### config.mk
export PLATFORM = asap7
export DESIGN_NAME = fb_scanout_flat
export DESIGN_NICKNAME = d
export VERILOG_FILES = /design/src/rtl/fb_pkg.sv /design/src/rtl/fb_scanout_if.sv /design/src/rtl/iter_palette.sv /design/src/rtl/fb_scanout.sv /design/src/flat_wrapper.sv
export SDC_FILE = /design/constraint.sdc
export NUM_CORES = 1
export LEC_CHECK = 0
export BUFFER_PORTS_ARGS = -buffer_cell BUFx2_ASAP7_75t_R
export CAP_MARGIN = 10
export CORE_ASPECT_RATIO = 1.25
export CORE_MARGIN = 1
export CORE_UTILIZATION = 45
export CORNER = TC
export DETAILED_ROUTE_END_ITERATION = 12
export HOLD_SLACK_MARGIN = 8.0
export PLACE_DENSITY = 0.71
export SLEW_MARGIN = 20
export SYNTH_ARGS = -nofsm -noshare
export SYNTH_HDL_FRONTEND = slang
export SYNTH_SLANG_ARGS = --single-unit
export TNS_END_PERCENT = 100
### constraint.sdc
# times in ps, capacitances in fF
create_clock -name Clk_100M -period 460 [get_ports Clk_100M]
set_clock_uncertainty 10 [all_clocks]
set_input_delay 69 -clock Clk_100M [delete_from_list [all_inputs] [get_ports Clk_100M]]
set_output_delay 69 -clock Clk_100M [all_outputs]
set_load 1 [all_outputs]
### src/rtl/fb_pkg.sv
// Shared frame-buffer geometry and colour types for the fractal write side and scan-out read side.
package fb_pkg;

    localparam int unsigned H_ACTIVE = 640;
    localparam int unsigned V_ACTIVE = 480;
    localparam int unsigned ADDR_W   = 19;
    localparam int unsigned DATA_W   = 7;
    localparam int unsigned MAX_ITER = 100;
    localparam int unsigned FB_DEPTH = H_ACTIVE * V_ACTIVE;
    localparam int unsigned PIX_W    = 10;
    localparam int unsigned COLOR_W  = 12;

    localparam logic [ADDR_W-1:0] ADDR_LAST = ADDR_W'(FB_DEPTH - 1);
    localparam logic [ADDR_W-1:0] LINE_STEP = ADDR_W'(H_ACTIVE);
    localparam logic [ADDR_W-1:0] LINE_LAST = ADDR_W'(FB_DEPTH - H_ACTIVE);

    typedef struct packed {
        logic [3:0] r;
        logic [3:0] g;
        logic [3:0] b;
    } rgb_t;

endpackage

### src/rtl/fb_scanout_if.sv
// Frame-buffer read port B: address/enable out from the scan-out, count data back.
interface fb_rd_if;
    import fb_pkg::*;

    logic [ADDR_W-1:0] addr_r;
    logic              rd_en;
    logic [DATA_W-1:0] dout_r;

    modport master (output addr_r, output rd_en, input dout_r);
    modport slave  (input addr_r, input rd_en, output dout_r);

endinterface

### src/rtl/iter_palette.sv
// Maps a stored iteration count to a 12-bit RGB colour; counts at or above MAX_ITER are inside the set.
module iter_palette
    import fb_pkg::*;
(
    input  logic [DATA_W-1:0] iter,
    output rgb_t              color_c
);

    always_comb begin
        color_c = '0;
        if (iter >= DATA_W'(MAX_ITER)) begin
            color_c = '0;
        end else if (iter == '0) begin
            color_c = '{r: 4'hF, g: 4'hF, b: 4'hF};
        end else begin
            color_c.r = iter[3:0];
            color_c.g = iter[5:2];
            color_c.b = ~iter[3:0];
        end
    end

endmodule

### src/rtl/fb_scanout.sv
// Walks the frame buffer in raster order in step with vga_sync and turns each count into a colour.
module fb_scanout
    import fb_pkg::*;
#(
    parameter int unsigned RD_LAT = 2
) (
    input  logic               Clk_100M,
    input  logic               reset_n,
    input  logic               pixel_tick,
    input  logic               video_on,
    input  logic [PIX_W-1:0]   pixel_x,
    input  logic [PIX_W-1:0]   pixel_y,
    fb_rd_if.master            rd,
    output logic [COLOR_W-1:0] color,
    output logic               frame_start,
    output logic               overrun
);

    localparam int unsigned PIPE_W = RD_LAT + 1;

    logic [ADDR_W-1:0]  addr_q, addr_d;
    logic [ADDR_W-1:0]  line_base_q, line_base_d;
    logic [ADDR_W-1:0]  line_next;
    logic               rd_en_q, rd_en_d;
    logic               frame_start_q, frame_start_d;
    logic               overrun_q, overrun_d;
    logic [COLOR_W-1:0] color_q, color_d;
    logic [PIPE_W-1:0]  vld_q, vld_d;
    logic [PIPE_W-1:0]  blank_q, blank_d;
    rgb_t               pal_c;

    iter_palette u_palette (
        .iter    (rd.dout_r),
        .color_c (pal_c)
    );

    // Next line start saturates so a reset mid-frame can never walk past the last line.
    always_comb begin
        line_next = line_base_q;
        if (line_base_q < LINE_LAST) begin
            line_next = line_base_q + LINE_STEP;
        end
    end

    always_comb begin
        addr_d        = addr_q;
        line_base_d   = line_base_q;
        rd_en_d       = 1'b0;
        frame_start_d = 1'b0;
        overrun_d     = overrun_q;
        color_d       = color_q;
        vld_d         = {vld_q[RD_LAT-1:0], 1'b0};
        blank_d       = {blank_q[RD_LAT-1:0], 1'b0};

        if (vld_q[RD_LAT]) begin
            color_d = blank_q[RD_LAT] ? '0 : COLOR_W'(pal_c);
        end

        // A new tick flushes any fetch still in flight; only the newest one completes.
        if (pixel_tick) begin
            if (|vld_q) begin
                overrun_d = 1'b1;
            end
            vld_d   = PIPE_W'(1);
            blank_d = PIPE_W'(!video_on);

            if (video_on) begin
                rd_en_d = 1'b1;
                if (pixel_x == '0 && pixel_y == '0) begin
                    addr_d        = '0;
                    line_base_d   = '0;
                    frame_start_d = 1'b1;
                end else if (pixel_x == '0) begin
                    line_base_d = line_next;
                    addr_d      = line_next;
                end else if (addr_q < ADDR_LAST) begin
                    addr_d = addr_q + ADDR_W'(1);
                end
            end
        end
    end

    always_ff @(posedge Clk_100M or negedge reset_n) begin
        if (!reset_n) begin
            addr_q        <= '0;
            line_base_q   <= '0;
            rd_en_q       <= 1'b0;
            frame_start_q <= 1'b0;
            overrun_q     <= 1'b0;
            color_q       <= '0;
            vld_q         <= '0;
            blank_q       <= '0;
        end else begin
            addr_q        <= addr_d;
            line_base_q   <= line_base_d;
            rd_en_q       <= rd_en_d;
            frame_start_q <= frame_start_d;
            overrun_q     <= overrun_d;
            color_q       <= color_d;
            vld_q         <= vld_d;
            blank_q       <= blank_d;
        end
    end

    assign rd.addr_r   = addr_q;
    assign rd.rd_en    = rd_en_q;
    assign color       = color_q;
    assign frame_start = frame_start_q;
    assign overrun     = overrun_q;

endmodule

### src/flat_wrapper.sv
// flat-port wrapper written by rule: the top's interface ports become plain ports
module fb_scanout_flat import fb_pkg::*;
#(
    parameter int unsigned RD_LAT = 2
)
  (Clk_100M, reset_n, pixel_tick, video_on, pixel_x, pixel_y, color, frame_start, overrun, rd_addr_r, rd_rd_en, rd_dout_r);
  fb_rd_if rd_i ();
  input  logic Clk_100M;
  input  logic reset_n;
  input  logic pixel_tick;
  input  logic video_on;
  input  logic [PIX_W-1:0] pixel_x;
  input  logic [PIX_W-1:0] pixel_y;
  output logic [COLOR_W-1:0] color;
  output logic frame_start;
  output logic overrun;
  output wire logic [$bits(rd_i.addr_r)-1:0] rd_addr_r;
  output wire logic [$bits(rd_i.rd_en)-1:0] rd_rd_en;
  input wire logic [$bits(rd_i.dout_r)-1:0] rd_dout_r;
  assign rd_addr_r = rd_i.addr_r;
  assign rd_rd_en = rd_i.rd_en;
  assign rd_i.dout_r = rd_dout_r;
  fb_scanout #(.RD_LAT(RD_LAT)) u_core (.Clk_100M(Clk_100M), .reset_n(reset_n), .pixel_tick(pixel_tick), .video_on(video_on), .pixel_x(pixel_x), .pixel_y(pixel_y), .rd(rd_i), .color(color), .frame_start(frame_start), .overrun(overrun));
endmodule
==> flow_metrics.py <==
metrics = {
    "sta": {
        "setup_violations": 0,
        "max_slew_margin_pct": 30.81,
        "post-route-period-util_pct": 82.20,
        "final_hold_viol_count": 0,
        "fmax_mhz": 2645,
        "tightestPinTransition_ps": 221.4,
        "slew_viol_final": 0,
        "rsz0062_at_grt": "no",
        "setup-tns-final_ps": 0,
        "min_period_ps": 378.1,
    },
    "layout": {
        "synthToLayoutAreaGrowth_pct": 21.64,
        "final_util_pct": 55.85,
        "diodes": 0,
        "regArea_um2": 18.95,
        "nFillCells": 540,
        "drive_above_1_share_pct": 31.22,
        "final_net_count": 457,
        "multi_input_area_um2": 20.89,
    },
    "die": {
        "core-area_um2": 93.90,
        "initial_utilization_pct": 45.92,
        "num_rows": 40,
        "io_pins": 65,
        "die_w_um": 10.75,
        "die-area_um2": 139.2,
        "die_h_um": 12.94,
    },
    "grt": {
        "grt_max_degree": 51,
        "grt_pass1_vias": 3066,
        "grt_overflow_total": 0,
        "gr-usage-all-layers_pct": 7.593,
        "grt_pass1_wl_mm": 1.372,
    },
    "synthesis": {
        "seq_area_frac_synth_pct": 43.96,
        "ys_ff_latch": 50,
        "postSynthCellCount": 313,
        "synth_cell_types": 30,
        "yosys_warnings": 1,
        "syn_area_um2": 43.11,
        "synth_area_per_cell_um2": 0.1377,
    },
    "worst_setup_path": {
        "worstSetupEndpointType": "register",
        "r2r_end": "u_core.rd.addr_r[17]",
        "critPathKind": "reg2reg",
        "crit_arrival_ps": 426,
        "r2r_cells": 6,
        "r2r-start": "u_core.rd.addr_r[1]",
        "crit_start": "u_core.rd.addr_r[1]",
        "critPathLaunchType": "register",
        "path_max_fanout": 7,
        "r2r_slack_ps": 82,
        "required_ps": 508,
    },
    "power_and_ir_drop": {
        "power.leakage_nw": 39.13,
        "p_sw_w": 0.00008865,
        "p_comb_share_pct": 25.8,
        "p_clk_share_pct": 24.6,
        "powerDensity_nw_per_um2": 4897,
        "vdd_drop_max_mv": 1.622,
        "power.internal_w": 0.0001681,
        "pwr-share-seq_pct": 49.6,
        "switching_share_pct": 34.52,
    },
    "cts": {
        "postCtsSetupBuffers": 0,
        "clk_latency_ps": 59,
        "clk_pin_slew_ps": 29,
        "numCtsBuffers": 5,
        "cts_buffer_depth": 2,
        "cts_root_buf": "BUFx4",
        "cts_tree": "done",
        "clock_sinks": 50,
        "htree_num_levels": 2,
        "cts_resized": 0,
    },
    "detailed_routing": {
        "viasPerCell": 6.458,
        "vias": 3268,
        "drt_wl_total_um": 839,
        "drt_iter0_drc": 72,
        "wl_per_cell_um": 1.658,
        "firstDrtPassIters": 2,
        "antenna_left": 0,
        "drcViolationCount": 0,
    },
    "hold_path": {
        "min_path_type": "in2reg",
        "hold_path_startpoint": "video_on",
        "hold-path-endpoint": "u_core.blank_q[0]",
        "whs_path_depth": 3,
    },
    "placed_design": {
        "gp_congestion": 0.5629,
        "place.port_buffers": 64,
        "dpl.hpwl_um": 650.6,
    },
    "run_status": {
        "status": "complete, no violations",
    },
    "flow_run": {
        "drv_cap": 0,
    },
}
worst max path at each step:
| stage | end | slack (ps) | cells past startpoint |
|---|---|---|---|
| 5_1_grt | u_core.rd.addr_r[17] | 72 | 6 |
| 2_1_floorplan | u_core.rd.addr_r[17] | 99 | 6 |
| 4_1_cts | u_core.rd.addr_r[17] | 82 | 6 |
| 3_5_place_dp | u_core.rd.addr_r[17] | 83 | 6 |
| 3_3_place_gp | u_core.rd.addr_r[17] | 89 | 6 |
| 6_report | u_core.rd.addr_r[17] | 82 | 6 |
critical path, cell delays in order, from the launching register on:
cell and delay [ps]:
DFFASRHQNx1 79, OR4x2 62, OR4x2 62, OR4x1 58, OR4x1 42, OA211x2 38, OA21x2 24
timing repair:
action                     CTS  global route
hold buffers                 1             4
setup endpoints to repair    0             0
hold endpoints to repair     1             4
cells by family (layout without fill, tap and decap cells):
kind of cell              Yosys count  count (layout)  synth area share [%]
and+or+nand+nor                    94              94                 20.80
DFF                                50              50                 43.96
xor gates and xnor gates            8               8                 2.976
other                               1              50                0.1015
buffers and inverters              65             129                 7.474
AOI/OAI and AO/OA                  95              95                 24.69
registers in the layout, indices dropped and copies added, names as in the netlist:
signal	flops
u_core.rd.addr_r	19
u_core.vld_q	3
u_core.color	10
u_core.blank_q	3
u_core.rd.rd_en	1
u_core.frame_start	1
u_core.overrun	1
u_core.line_base_q	12
per-stage QoR:
stage | area, um^2 | cells | power, W | setup slack [ps] | hold slack (ps)
2_1_floorplan | 45.26 | 362 | 0.0001698 | 99.29 | 37.84
3_3_place_gp | 51.39 | 494 | 0.0001961 | 89.45 | 39.96
3_5_place_dp | 51.39 | 494 | 0.0001971 | 83.26 | 41.10
4_1_cts | 52.15 | 502 | 0.0002594 | 82.40 | 8.734
5_1_grt | 52.44 | 506 | 0.0002684 | 72.18 | 17.75
6_report | 52.44 | 506 | 0.0002568 | 81.90 | 20.37
layout make-up:
type | instances | share of cell area (%)
Clock buffer | 5 | 0.9730
Clock inverter | 2 | 0.3336
Inverter | 52 | 4.337
Multi-Input combinational cell | 197 | 39.84
Sequential cell | 50 | 36.14
Tap cell | 80 | 4.448
Tie cell | 50 | 4.170
Timing Repair Buffer | 70 | 9.758
layout by cell type, fill, tap and decap left out, types with 6 or more instances in the layout:
master,netlist,layout
AND2x2,12,12
OAI21x1,11,11
NAND2x1,11,11
INVx1,52,52
OR2x2,6,6
XNOR2x2,8,8
AO21x1,29,29
OA21x2,19,19
DFFASRHQNx1,50,50
AOI21x1,7,7
NOR2x1,14,14
OR4x1,13,13
TIEHIx1,1,50
AND3x1,10,10
BUFx2,13,69
OR3x1,13,13
synth_stat cells:
cell / n / share of area, %
OR4x2: 2 / 0.54
AND3x1: 10 / 2.0
OR5x1: 5 / 1.4
OAI21x1: 11 / 3.0
INVx1: 52 / 5.3
OAI22x1: 5 / 1.7
AO22x1: 5 / 1.5
AO221x1: 3 / 1.0
NAND2x1: 11 / 2.2
BUFx2: 13 / 2.2
OA211x2: 4 / 1.1
AND4x1: 4 / 0.95
NAND3x1: 3 / 1.1
OR3x1: 13 / 2.6
OR2x2: 6 / 1.2
NOR3x1: 1 / 0.37
AOI21x1: 7 / 1.9
OA21x2: 19 / 4.5
TIEHIx1: 1 / 0.10
AOI22x1: 2 / 0.68
NOR2x1: 14 / 2.8
AND2x2: 12 / 2.4
OR4x1: 13 / 3.1
AO21x1: 29 / 5.9
XNOR2x2: 8 / 3.0
AO32x1: 5 / 1.4
AO31x2: 2 / 1.1
AO33x2: 1 / 0.34
OA22x2: 2 / 0.68
DFFASRHQNx1: 50 / 44
per-layer routing:
layer / up-vias / track usage (%) / wire length, um
M2: 1779 / 16.00 / 292
M7: - / 0 / 0
M3: 174 / 16.16 / 442
M6: 0 / 0 / 0
M1: 1261 / - / -
M4: 54 / 2.077 / 59
M5: 0 / 2.899 / 45
power by group through the flow:
| stage | logic, W | registers (W) | clock network (W) |
|---|---|---|---|
| 3_3_place_gp | 0.0000658 | 0.000130 | 0 |
| 2_1_floorplan | 0.0000414 | 0.000128 | 0 |
| 3_5_place_dp | 0.0000663 | 0.000131 | 0 |
| 5_1_grt | 0.0000709 | 0.000129 | 0.0000689 |
| 4_1_cts | 0.0000666 | 0.000127 | 0.0000653 |
| 6_report | 0.0000664 | 0.000127 | 0.0000632 |
Power figures use the tool's default switching activity.
